**src/rtl/addsub_pkg.sv**
```systemverilog
// Shared types and constants for the add/subtract operand staging path.
//   DATA_W      : operand width; must match the downstream adder width.
//   MODE_ADD    : mode encoding for a + b.
//   MODE_SUB    : mode encoding for a - b.
//   addsub_op_t : one queued request {a, b, mode}.
package addsub_pkg;

  localparam int DATA_W = 32;

  localparam logic MODE_ADD = 1'b0;
  localparam logic MODE_SUB = 1'b1;

  typedef struct packed {
    logic [DATA_W-1:0] a;
    logic [DATA_W-1:0] b;
    logic              mode;
  } addsub_op_t;

endpackage

```
**src/rtl/addsub_op_fifo.sv**
```systemverilog
// DEPTH-entry synchronous FIFO of addsub_op_t requests.
// The head entry is presented combinationally on rdata whenever count > 0.
// The caller guarantees push only when count < DEPTH and pop only when
// count > 0; this block does no overflow/underflow protection of its own.
// Ports:
//   clk, rstN : clock; asynchronous active-low reset (pointers and count).
//   push      : write wdata at the write pointer.
//   pop       : advance the read pointer past the head entry.
//   wdata     : entry to write.
//   rdata     : current head entry.
//   count     : number of occupied entries (0..DEPTH).
module addsub_op_fifo
  import addsub_pkg::*;
#(
  parameter int DEPTH = 4,
  localparam int PTR_W = $clog2(DEPTH),
  localparam int CW    = $clog2(DEPTH + 1)
) (
  input  logic          clk,
  input  logic          rstN,
  input  logic          push,
  input  logic          pop,
  input  addsub_op_t    wdata,
  output addsub_op_t    rdata,
  output logic [CW-1:0] count
);

  // Storage is not reset: stale entries are unreachable once the
  // pointers and count are cleared.
  addsub_op_t mem [DEPTH];

  logic [PTR_W-1:0] wr_ptr;
  logic [PTR_W-1:0] rd_ptr;

  always_ff @(posedge clk) begin
    if (push) begin
      mem[wr_ptr] <= wdata;
    end
  end

  // DEPTH is a power of two, so the pointers wrap by natural overflow.
  always_ff @(posedge clk or negedge rstN) begin
    if (!rstN) begin
      wr_ptr <= '0;
      rd_ptr <= '0;
      count  <= '0;
    end else begin
      if (push) begin
        wr_ptr <= wr_ptr + 1'b1;
      end
      if (pop) begin
        rd_ptr <= rd_ptr + 1'b1;
      end
      case ({push, pop})
        2'b10:   count <= count + 1'b1;
        2'b01:   count <= count - 1'b1;
        default: count <= count;
      endcase
    end
  end

  assign rdata = mem[rd_ptr];

endmodule

```
**src/rtl/addsub_operand_issue.sv**
```systemverilog
// Operand staging stage in front of the registered 32-bit adder/subtractor.
// Requests are queued in a small FIFO and issued one per cycle into
// registers that drive the adder inputs directly (same clock domain, so
// no synchronisers are needed). res_valid is issue_valid delayed by one
// cycle so it lines up with the adder's registered sum.
// Ports:
//   clk, rstN   : clock; asynchronous active-low reset.
//   in_valid    : request valid.
//   in_ready    : FIFO has room (state only, independent of in_valid/stall).
//   in_a, in_b  : operands.
//   in_mode     : 0 = add, 1 = subtract.
//   stall       : downstream consumer not ready; blocks issue.
//   issue_a/b   : registered operands to the adder.
//   issue_mode  : registered mode to the adder.
//   issue_valid : issue_* carries a newly issued operation this cycle.
//   res_valid   : adder sum valid this cycle.
//   count       : FIFO occupancy.
//   issue_cnt   : issued-operation counter, wraps modulo 2^CNT_W.
module addsub_operand_issue
  import addsub_pkg::*;
#(
  parameter int DATA_W = 32,  // must equal addsub_pkg::DATA_W
  parameter int DEPTH  = 4,
  parameter int CNT_W  = 16,
  localparam int CW    = $clog2(DEPTH + 1)
) (
  input  logic              clk,
  input  logic              rstN,
  input  logic              in_valid,
  output logic              in_ready,
  input  logic [DATA_W-1:0] in_a,
  input  logic [DATA_W-1:0] in_b,
  input  logic              in_mode,
  input  logic              stall,
  output logic [DATA_W-1:0] issue_a,
  output logic [DATA_W-1:0] issue_b,
  output logic              issue_mode,
  output logic              issue_valid,
  output logic              res_valid,
  output logic [CW-1:0]     count,
  output logic [CNT_W-1:0]  issue_cnt
);

  addsub_op_t in_op_p0;
  addsub_op_t head_op_p0;
  addsub_op_t issue_op_p1;
  logic       push;
  logic       pop;
  logic       vld_p1;
  logic       vld_p2;

  // No pass-through: a full FIFO refuses input even if it pops this cycle.
  assign in_ready = (count < CW'(DEPTH));
  assign push     = in_valid & in_ready;
  assign pop      = !stall && (count != '0);

  assign in_op_p0 = '{a: in_a, b: in_b, mode: in_mode};

  addsub_op_fifo #(
    .DEPTH (DEPTH)
  ) u_fifo (
    .clk   (clk),
    .rstN  (rstN),
    .push  (push),
    .pop   (pop),
    .wdata (in_op_p0),
    .rdata (head_op_p0),
    .count (count)
  );

  // ---- p0 -> p1: issue registers driving the adder inputs ----
  // ---- p1 -> p2: valid follows the adder's own output register ----
  // Operands hold while stalled so the adder keeps a stable input, but
  // vld_p1 drops, which prevents a duplicate res_valid.
  always_ff @(posedge clk or negedge rstN) begin
    if (!rstN) begin
      issue_op_p1 <= '0;
      vld_p1      <= 1'b0;
      vld_p2      <= 1'b0;
      issue_cnt   <= '0;
    end else begin
      vld_p1 <= pop;
      vld_p2 <= vld_p1;
      if (pop) begin
        issue_op_p1 <= head_op_p0;
        issue_cnt   <= issue_cnt + 1'b1;
      end
    end
  end

  assign issue_a     = issue_op_p1.a;
  assign issue_b     = issue_op_p1.b;
  assign issue_mode  = issue_op_p1.mode;
  assign issue_valid = vld_p1;
  assign res_valid   = vld_p2;

endmodule

```
**config.mk**
```make
export PLATFORM = asap7
export DESIGN_NAME = addsub_operand_issue
export DESIGN_NICKNAME = d
export VERILOG_FILES = /design/src/rtl/addsub_pkg.sv /design/src/rtl/addsub_op_fifo.sv /design/src/rtl/addsub_operand_issue.sv
export SDC_FILE = /design/constraint.sdc
export NUM_CORES = 1
export LEC_CHECK = 0
export ABC_AREA = 1
export BUFFER_PORTS_ARGS = -buffer_cell BUFx2_ASAP7_75t_R
export CAP_MARGIN = 0
export CORE_MARGIN = 1
export CORE_UTILIZATION = 50
export CORNER = WC
export CTS_CLUSTER_DIAMETER = 8
export DETAILED_ROUTE_END_ITERATION = 6
export HOLD_SLACK_MARGIN = 12.0
export PLACE_DENSITY = 0.82
export SYNTH_ARGS = -nofsm -noshare
export SYNTH_HDL_FRONTEND = slang
export SYNTH_SLANG_ARGS = --single-unit
```
**constraint.sdc**
```tcl
# times in ps, capacitances in fF
create_clock -name clk -period 456 [get_ports clk]
set_input_delay 45.6 -clock clk [delete_from_list [all_inputs] [get_ports clk]]
set_output_delay 45.6 -clock clk [all_outputs]
set_load 1 [all_outputs]
```
==> metrics, run 1 <==
status=completed; largest area contributor in the netlist=DFFHQNx1; M3 WL post-DR=2370 um; Non-Filler Instances=2,320; count leader, synth=AO21x1; combinational fraction of design power=44.2%; die height=22.9 um; Hold Path Class=primary input to asynchronous set/reset pin; Nets=2,205; Clk pwr share=14.6%; Clock Skew=10.4 ps; first-pass GRT wire length=7460 um; length of the first detailed-routing pass in iterations=4; crit path DAT=561 ps; CP max FO=30; crit path kind=register to register; Inst Count DP=1,908; routed len/inst=2.02 um; detailed-route DRC error count=0; final cycle utilization of the critical path=96.2%; Post-synth top cells=386 x AO21x1, 260 x DFFHQNx1, 230 x NOR2x1; PwrDens=14,300 nW/um^2; initial core utilization=51.0%; Routed Antenna Nets=0; DIE AREA=522 um^2; P_sw=1.25 mW; M4 Wirelength=464 um; latest clock arrival within the worst-skew pair=147 ps; reg-to-reg startpoint=u_fifo.count[2]; GRT Total Usage=10.7%; final WL=4680 um; worst slew pin tran=210 ps; crit end category=register; Max-Cap Viols=0; layout cell share with drive strength beyond 1=38.6%; P_leak=2910 nW; synth warn=1; Area Growth Syn to Fin=24.2%; H-tree Lvls=2; final hold vios=0; vias in the first global route=15.1k; hpwl dp=2760 um; DR vias/cell=6.83; die span in x=22.9 um; peak supply drop=6.06 mV; CTS max path bufs=3; clock sink count=350; antenna fix cells=0; post-layout minimum cycle time=439 ps; Netlist Area Pre-Place=217 um^2; Main synth FF type=DFFHQNx1; Port Buffers=155; routability congestion estimate=0.540; Overflow after GRT=0; post-synth cell types=25; Max Freq=2.28 GHz; Syn Inst Count=1,569; DRT M2 WL=1710 um; register clock-pin slew on the reported worst setup and hold paths=23 ps; Max-slew headroom=34.3%; Synth Register Bits=350; sequential share of power=41.2%; Final Max Slew Viols=0; async set or reset register ratio after synthesis=25.7%; endpoints failing setup=0; Post-CTS Setup Inserts=0; ranking of synthesized cells by area=DFFHQNx1 35%, DFFASRHQNx1 16%, AO21x1 16%; Internal=2.61 mW; root buffer selected by CTS=BUFx4; RSZ-0062 raised after global routing=false; CP startpoint=u_fifo.count[2]; largest net degree at the start of global routing=71; CTS tree=built; Core Region=427 um^2; Ports=156; CTS Buf Count=42; FP Rows=76; total negative slack=0 ps; startpoint class of the critical path=register; routed vias=15.8k; worst path required time=578 ps; synthesized area per cell=0.139 um^2; DRT iter0 DRCs=314; post-synthesis sequential area ratio=50.5%; Synth top area share=34.9%; Sw Share=32.4%
==> layout by cell type (no fill, tap or decap), types with 8 or more instances in the layout <==
master	count
OA21x2	144
DFFHQNx1	260
BUFx4f	14
BUFx2	520
OR2x2	38
AND2x2	14
OAI21x1	24
AOI22x1	39
BUFx8	39
INVx1	111
XOR2x2	14
BUFx6f	25
AO221x1	8
NAND2x1	76
NOR2x1	230
AO21x1	386
DFFASRHQNx1	90
TIEHIx1	90
==> metal layers <==
metal	vias to the layer above	global-route usage, %	share of wire, %
M1	6231	-	-
M2	8524	24.4	36
M3	931	22.9	51
M4	149	2.35	9.9
M5	0	2.38	3.0
M6	0	0	0
M7	-	0	0
==> layout make-up <==
| type | instances | area [um^2] |
|---|---|---|
| multi-input combinational | 993 | 94.2 |
| clock buffer | 74 | 10.2 |
| tie | 90 | 3.94 |
| sequential | 350 | 110 |
| fill | 1970 | 157 |
| timing repair buffer | 544 | 42.0 |
| tap | 152 | 4.43 |
| inverter | 115 | 5.16 |
| clock inverter | 2 | 0.146 |
==> kinds of logic after synthesis <==
logic type	count (synthesis)	share of synthesized area (%)
other	1	0.0201
flip-flops	350	50.5
AND/OR/NAND/NOR	374	15.3
XOR/XNOR	14	1.03
AO/OA/AOI/OAI	605	27.0
buffers and inverters	225	6.13
==> critical path, cell delays in order (launching register included) <==
cell and delay, ps:
DFFASRHQNx1 109, AND2x4 51, NAND2x1 35, NOR2x1 37
BUFx6f 41, BUFx6f 52, NOR2x1 24, AO21x1 27
BUFx2 26
==> final timing paths <==
kind	to	slack, ps	cells after the start
min in group clk	u_fifo.mem[3][26]	24	5
worst min-delay path	issue_b[6]	22	6
worst min register to register	res_valid	76	1
worst max-delay path	u_fifo.mem[1][50]	17	8
max in group asynchronous	issue_b[24]	340	7
worst max register to register	u_fifo.mem[1][50]	17	8
==> per-stage QoR <==
step / utilization (%) / power (mW) / setup slack, ps / cell area, um^2 / hold WS, ps
floorplan: - / 2.93 / 28.2 / 221 / 17.4
finish: 63.3 / 3.87 / 17.1 / 270 / 22.1
global route: 63.3 / 4.01 / 5.48 / 270 / 12.1
detailed placement: 55.1 / 3.19 / 45.4 / 235 / 76.2
CTS: 62.6 / 3.86 / 21.0 / 267 / 12.2
global placement: 55.1 / 3.17 / 53.8 / 235 / 70.5
==> power groups by stage <==
stage	clock, mW	combinational (mW)	sequential [mW]
floorplan	0	1.34	1.58
CTS	0.569	1.70	1.59
global placement	0	1.56	1.61
finish	0.567	1.71	1.59
global route	0.594	1.80	1.61
detailed placement	0	1.58	1.61
==> repair_timing <==
item / in CTS / in global routing
hold buffers: 297 / 39
hold endpoints to repair: 317 / 105
endpoints found under the setup margin: 0 / 3
==> sequential cells by signal, summed over array words and instances, names as in the netlist <==
name and cells:
issue_cnt 16, issue_b 32, issue_mode 1, u_fifo.wr_ptr 2, u_fifo.count 3, issue_valid 1
res_valid 1, u_fifo.mem 260, issue_a 32, u_fifo.rd_ptr 2
Note: power is estimated with default switching activity, not from simulation.
==> run 2: changes to the inputs <==
--- a/config.mk
+++ b/config.mk
@@ -13,7 +13,7 @@
 export CORNER = WC
 export CTS_CLUSTER_DIAMETER = 8
 export DETAILED_ROUTE_END_ITERATION = 6
-export HOLD_SLACK_MARGIN = 12.0
+export HOLD_SLACK_MARGIN = 2.0
 export PLACE_DENSITY = 0.82
 export SYNTH_ARGS = -nofsm -noshare
 export SYNTH_HDL_FRONTEND = slang
==> constraint.sdc (replaced) <==
# times in ps, capacitances in fF
create_clock -name clk -period 470 [get_ports clk]
set_input_delay 47 -clock clk [delete_from_list [all_inputs] [get_ports clk]]
set_output_delay 47 -clock clk [all_outputs]
set_load 1 [all_outputs]
==> run 2 against run 1 <==
  * Critical path depth unchanged
  * Sequential cell count unchanged
  * Critical path type unchanged
  * Clock-buffer cell count increased by 2
  * Via count decreased by 1.4%
  * Highest routed layer unchanged
  * Largest power group unchanged
==> metrics, run 2 (synthesized netlist as in run 1, its figures left out) <==
total negative slack=0 ps (unchanged); length of the first detailed-routing pass in iterations=4 (unchanged); PwrDens=14,200 nW/um^2 (-1.3%); WP buf/inv=3 (unchanged); DRT M2 WL=1670 um (-2.3%); Core Region=427 um^2 (unchanged); register clock-pin slew on the reported worst setup and hold paths=23 ps (about the same); worst slew pin tran=175 ps (-35.3 ps); routed len/inst=2.03 um (+0.47%); largest register by flop count=u_fifo.mem; M3 WL post-DR=2300 um (-2.9%); post-layout minimum cycle time=443 ps (+4.59 ps); combinational fraction of design power=44.0% (-0.2 points); status=completed; final instance area=265 um^2 (-1.8%); CP top delay family=simple AND/OR/NAND/NOR gates; worst path required time=594 ps (+16 ps); Clock Skew=10.1 ps (-0.277 ps); largest net degree at the start of global routing=60 (-15%); commonest cells after routing, fill and taps aside=453 x BUFx2, 386 x AO21x1, 260 x DFFHQNx1; peak supply drop=5.32 mV (-12%); P_sw=1.21 mW (-3.4%); initial core utilization=51.0% (unchanged); H-tree Lvls=2 (unchanged); DIE AREA=522 um^2 (unchanged); crit path kind=register to register; Final Max Slew Viols=0 (unchanged); commonest non-fill, non-tap cell in the layout=BUFx2; hpwl dp=2790 um (+1.3%); latest clock arrival within the worst-skew pair=146 ps (-2 ps); Inst Count DP=1,907 (-0.052%); Clk pwr share=14.8% (+0.2 points); routability congestion estimate=0.541 (+0.19%); clock sink count=350 (unchanged); Max-slew headroom=45.3% (+11 points); crit path DAT=567 ps (+6 ps); sequential share of power=41.2% (about the same); number of flip-flops under the largest register name=260 (unchanged); Area after DPL=235 um^2 (about the same); CTS Buf Count=43 (+2.4%); layout cell share with drive strength beyond 1=36.7% (-1.9 points); crit end category=register; Max-Cap Viols=0 (unchanged); Internal=2.54 mW (-2.9%); GRT Total Usage=10.6% (-0.16 points); antenna fix cells=0 (unchanged); FP Rows=76 (unchanged); Hold Path Class=primary input to register; final WL=4570 um (-2.3%); root buffer selected by CTS=BUFx4; Overflow after GRT=0 (unchanged); CTS tree=built; CTS max path bufs=3 (unchanged); worst-path cell with the longest stage delay=DFFASRHQNx1; vias in the first global route=15.1k (+0.11%); die height=22.9 um (unchanged); final core utilization=62.1% (-1.2 points); first-pass GRT wire length=7400 um (-0.92%); RSZ-0062 raised after global routing=false; slowest cell delay on critical path=107 ps (-2 ps); DRT iter0 DRCs=247 (-21%); crit-path cells=AND2x2 -> NAND2x1 -> NOR2x1 -> BUFx6f -> BUFx6f -> NOR2x1 -> AO21x1 -> BUFx2; Sw Share=32.3% (-0.10 points); DR vias/cell=6.92 (+1.4%); endpoints failing setup=0 (unchanged); Nets=2,139 (-3.0%); final hold vios=0 (unchanged); Ports=156 (unchanged); P_leak=2840 nW (-2.5%); die span in x=22.9 um (unchanged); Routed Antenna Nets=0 (unchanged); routed vias=15.6k (-1.4%); Port Buffers=155 (unchanged); Non-Filler Instances=2,255 (-2.8%); M4 Wirelength=464 um (unchanged); final cycle utilization of the critical path=94.4% (-1.9 points); Area Growth Syn to Fin=21.9%; Max Freq=2.25 GHz (-1.0%); CP max FO=22 (-27%); detailed-route DRC error count=0 (unchanged); startpoint class of the critical path=register
[run 2: cell count changes in the layout (fill, tap and decap cells not counted), sizes merged]
cell / change
BUF: -65
[run 2: power by group through the flow]
stage                     registers (mW)  logic [mW]  clock network, mW
after floorplan                     1.54        1.30                  0
after global placement              1.56        1.51                  0
after detailed placement            1.57        1.54                  0
after CTS                           1.55        1.64              0.559
after global routing                1.57        1.74              0.583
final                               1.55        1.65              0.555
[run 2: cell type report]
type,count,area (um^2)
clock inverters,2,0.146
repair buffers,477,36.9
tie cells,90,3.94
multi-input cells,993,94.2
well taps,152,4.43
clock buffers,76,10.5
inverters,115,5.16
flip-flops and latches,350,110
fillers,2052,161
[run 2: stage by stage]
step / hold WS (ps) / total power [mW] / setup WS, ps
finish: 15.8 / 3.75 / 26.5
global route: 3.16 / 3.89 / 11.9
CTS: 7.94 / 3.75 / 7.53
detailed placement: 71.6 / 3.10 / 34.6
global placement: 70.5 / 3.07 / 43.8
floorplan: 18.8 / 2.84 / 42.2
[run 2: worst paths after layout]
kind	cells past startpoint	startpoint	end	slack (ps)
setup / recovery	8	u_fifo.count[2]	u_fifo.mem[1][38]	27
hold / removal	4	in_valid	u_fifo.wr_ptr[0]	16
setup reg to reg	8	u_fifo.count[2]	u_fifo.mem[1][38]	27
hold reg to reg	1	issue_valid	res_valid	71
max in group asynchronous	5	rstN	issue_b[6]	401
min in group asynchronous	5	rstN	issue_a[6]	19
[run 2: worst register-to-register path, stage by stage (launching register included)]
cell	delay (ps)
DFFASRHQNx1	107
AND2x2	59
NAND2x1	39
NOR2x1	37
BUFx6f	47
BUFx6f	49
NOR2x1	30
AO21x1	27
BUFx2	27
[run 2: repair_timing]
action / CTS / global route
endpoints found under the setup margin: 0 / 38
hold buffers: 269 / 0
hold endpoints to repair: 300 / 0
setup buffers: 0 / 1
[run 2: per-layer routing]
layer  part of all wire (%)  GRT usage, %
M5                      3.0          2.76
M3                       50          22.6
M6                        0             0
M7                        0             0
M4                       10          2.13
M2                       36          23.7
==> run 3: changes to the inputs <==
--- a/config.mk
+++ b/config.mk
@@ -13,6 +13,7 @@
 export CORNER = WC
 export CTS_CLUSTER_DIAMETER = 8
 export DETAILED_ROUTE_END_ITERATION = 6
+export GPL_TIMING_DRIVEN = 0
 export HOLD_SLACK_MARGIN = 2.0
 export PLACE_DENSITY = 0.82
 export SYNTH_ARGS = -nofsm -noshare
==> constraint.sdc (replaced) <==
# times in ps, capacitances in fF
create_clock -name clk -period 470 [get_ports clk]
set_input_delay 47 -clock clk [delete_from_list [all_inputs] [get_ports clk]]
set_output_delay 47 -clock clk [all_outputs]
set_load 2 [all_outputs]
==> run 3 against run 2 <==
  * Clock skew up 1.8 ps
  * Combinational power rose by 5%
  * Worst setup slack got worse by 19 ps
  * Largest cell class unchanged
  * Highest routed layer unchanged
  * First-iteration DRC count fell by 4.0%
  * Total power is 2.1% higher
  * Sequential cell count is the same
==> metrics, run 3 (synthesized netlist as in run 1, its figures left out) <==
die height=22.9 um (unchanged); PwrDens=14,300 nW/um^2 (+0.76%); P_sw=1.28 mW (+5.3%); H-tree Lvls=2 (unchanged); crit path DAT=587 ps (+20 ps); Max Freq=2.16 GHz (-4.0%); Internal=2.55 mW (+0.58%); endpoints failing setup=0 (unchanged); Port Buffers=155 (unchanged); vias in the first global route=15.6k (+3.5%); RSZ-0062 raised after global routing=true; Hold Path Class=primary input to register; Max-slew headroom=33.0% (-12 points); startpoint class of the critical path=register; DRT iter0 DRCs=237 (-4.0%); final WL=5020 um (+9.7%); CTS tree=built; status=completed; Area Growth Syn to Fin=23.5%; detailed-route DRC error count=0 (unchanged); DIE AREA=522 um^2 (unchanged); P_leak=2870 nW (+1.3%); FP Rows=76 (unchanged); first-pass GRT wire length=7930 um (+7.3%); Overflow after GRT=0 (unchanged); Clock Skew=11.9 ps (+1.83 ps); final worst slack=7.86 ps (-18.7 ps); dpl ws=-16.8 ps (-51.4 ps); crit end category=register; Max-Cap Viols=0 (unchanged); commonest non-fill, non-tap cell in the layout=BUFx2; worst slew pin tran=215 ps (+39.5 ps); combinational fraction of design power=45.1% (+1.1 points); Inst Count DP=1,967 (+3.1%); Clk pwr share=14.5% (-0.3 points); footprint of the multi-input gates=94.2 um^2 (unchanged); Non-Filler Instances=2,320 (+2.9%); crit path kind=register to register; layout cell share with drive strength beyond 1=38.5% (+1.8 points); root buffer selected by CTS=BUFx4; FF/Latch Area=110 um^2 (unchanged); clock sink count=350 (unchanged); Ports=156 (unchanged); die span in x=22.9 um (unchanged); latest clock arrival within the worst-skew pair=148 ps (+2 ps); final cycle utilization of the critical path=98.3% (+4.0 points); CTS Buf Count=42 (-2.3%); CP max FO=10 (-55%); CTS max path bufs=3 (unchanged); Final Max Slew Viols=0 (unchanged); sequential share of power=40.3% (-0.9 points); routed len/inst=2.16 um (+6.6%); final hold vios=0 (unchanged); worst path required time=595 ps (about the same); GRT Total Usage=11.6% (+1.0 points); Routed Antenna Nets=0 (unchanged); Core Region=427 um^2 (unchanged); number of flip-flops under the largest register name=260 (unchanged); post-layout minimum cycle time=462 ps (+18.7 ps); Sw Share=33.3% (+1.0 points); length of the first detailed-routing pass in iterations=4 (unchanged); largest net degree at the start of global routing=32 (-47%); antenna fix cells=0 (unchanged); commonest cells after routing, fill and taps aside=538 x BUFx2, 386 x AO21x1, 260 x DFFHQNx1; total power=3.83 mW (+2.1%); routed vias=16.3k (+4.4%); DR vias/cell=7.02 (+1.5%); initial core utilization=51.0% (unchanged); register clock-pin slew on the reported worst setup and hold paths=23 ps (about the same); peak supply drop=4.92 mV (-7.5%); Fillers=1,998 (-2.6%); largest register by flop count=u_fifo.mem; routability congestion estimate=0.575 (+6.1%); Nets=2,205 (+3.1%); hpwl dp=3350 um (+20%)
==> run 3: layout make-up <==
type                    count  area share, %
well taps                 152           1.65
clock buffers              74           3.88
flip-flops and latches    350           40.9
inverters                 115           1.88
multi-input cells         993           35.1
clock inverters             2         0.0543
repair buffers            434           12.0
tie cells                  90           1.47
plain buffers             110           3.13
==> run 3: layer usage <==
metal / global-route usage [%] / routed length (um)
M3: 24.8 / 2540
M6: 0 / 0
M2: 26.5 / 1750
M7: 0 / 0
M4: 2.40 / 598
M5: 2.52 / 126
==> run 3: final timing paths <==
check	end	start	slack, ps	depth (start not counted)
worst max-delay path	u_fifo.mem[3][33]	u_fifo.count[2]	8	8
worst min-delay path	u_fifo.wr_ptr[0]	in_valid	15	4
worst max register to register	u_fifo.mem[3][33]	u_fifo.count[2]	8	8
worst min register to register	res_valid	issue_valid	70	1
max in group asynchronous	issue_b[3]	rstN	342	6
min in group asynchronous	issue_a[4]	rstN	23	6
==> run 3: through the flow <==
stage	instance area, um^2	util, %	hold slack [ps]	TNS (ps)
after detailed placement	238	55.7	72.4	-516
after CTS	268	62.9	6.15	0
after global placement	237	55.6	70.9	-248
after floorplan	221	-	18.8	0
final	269	63.0	14.8	0
after global routing	269	63.0	3.23	-26.2
==> run 3: power by group through the flow <==
stage | registers, mW | logic [mW] | clock network (mW)
after floorplan | 1.54 | 1.33 | 0
after global placement | 1.56 | 1.58 | 0
after detailed placement | 1.56 | 1.60 | 0
after CTS | 1.54 | 1.72 | 0.557
after global routing | 1.56 | 1.81 | 0.582
final | 1.55 | 1.73 | 0.557
==> run 3: worst max-delay path, cell delays in order, from the launching register on <==
cell and delay, ps:
DFFASRHQNx1 96, AND2x2 58, NAND2x1 41, NOR2x1 36, BUFx2 64, BUFx3 64
NOR2x1 22, AO21x1 26, BUFx2 26
==> run 3: repair_timing <==
item,in CTS,in global routing
setup buffers,4,2
pin swaps,1,1
gates resized for setup,1,5
hold endpoints to repair,352,0
setup endpoints to repair,121,26
hold buffers,271,0
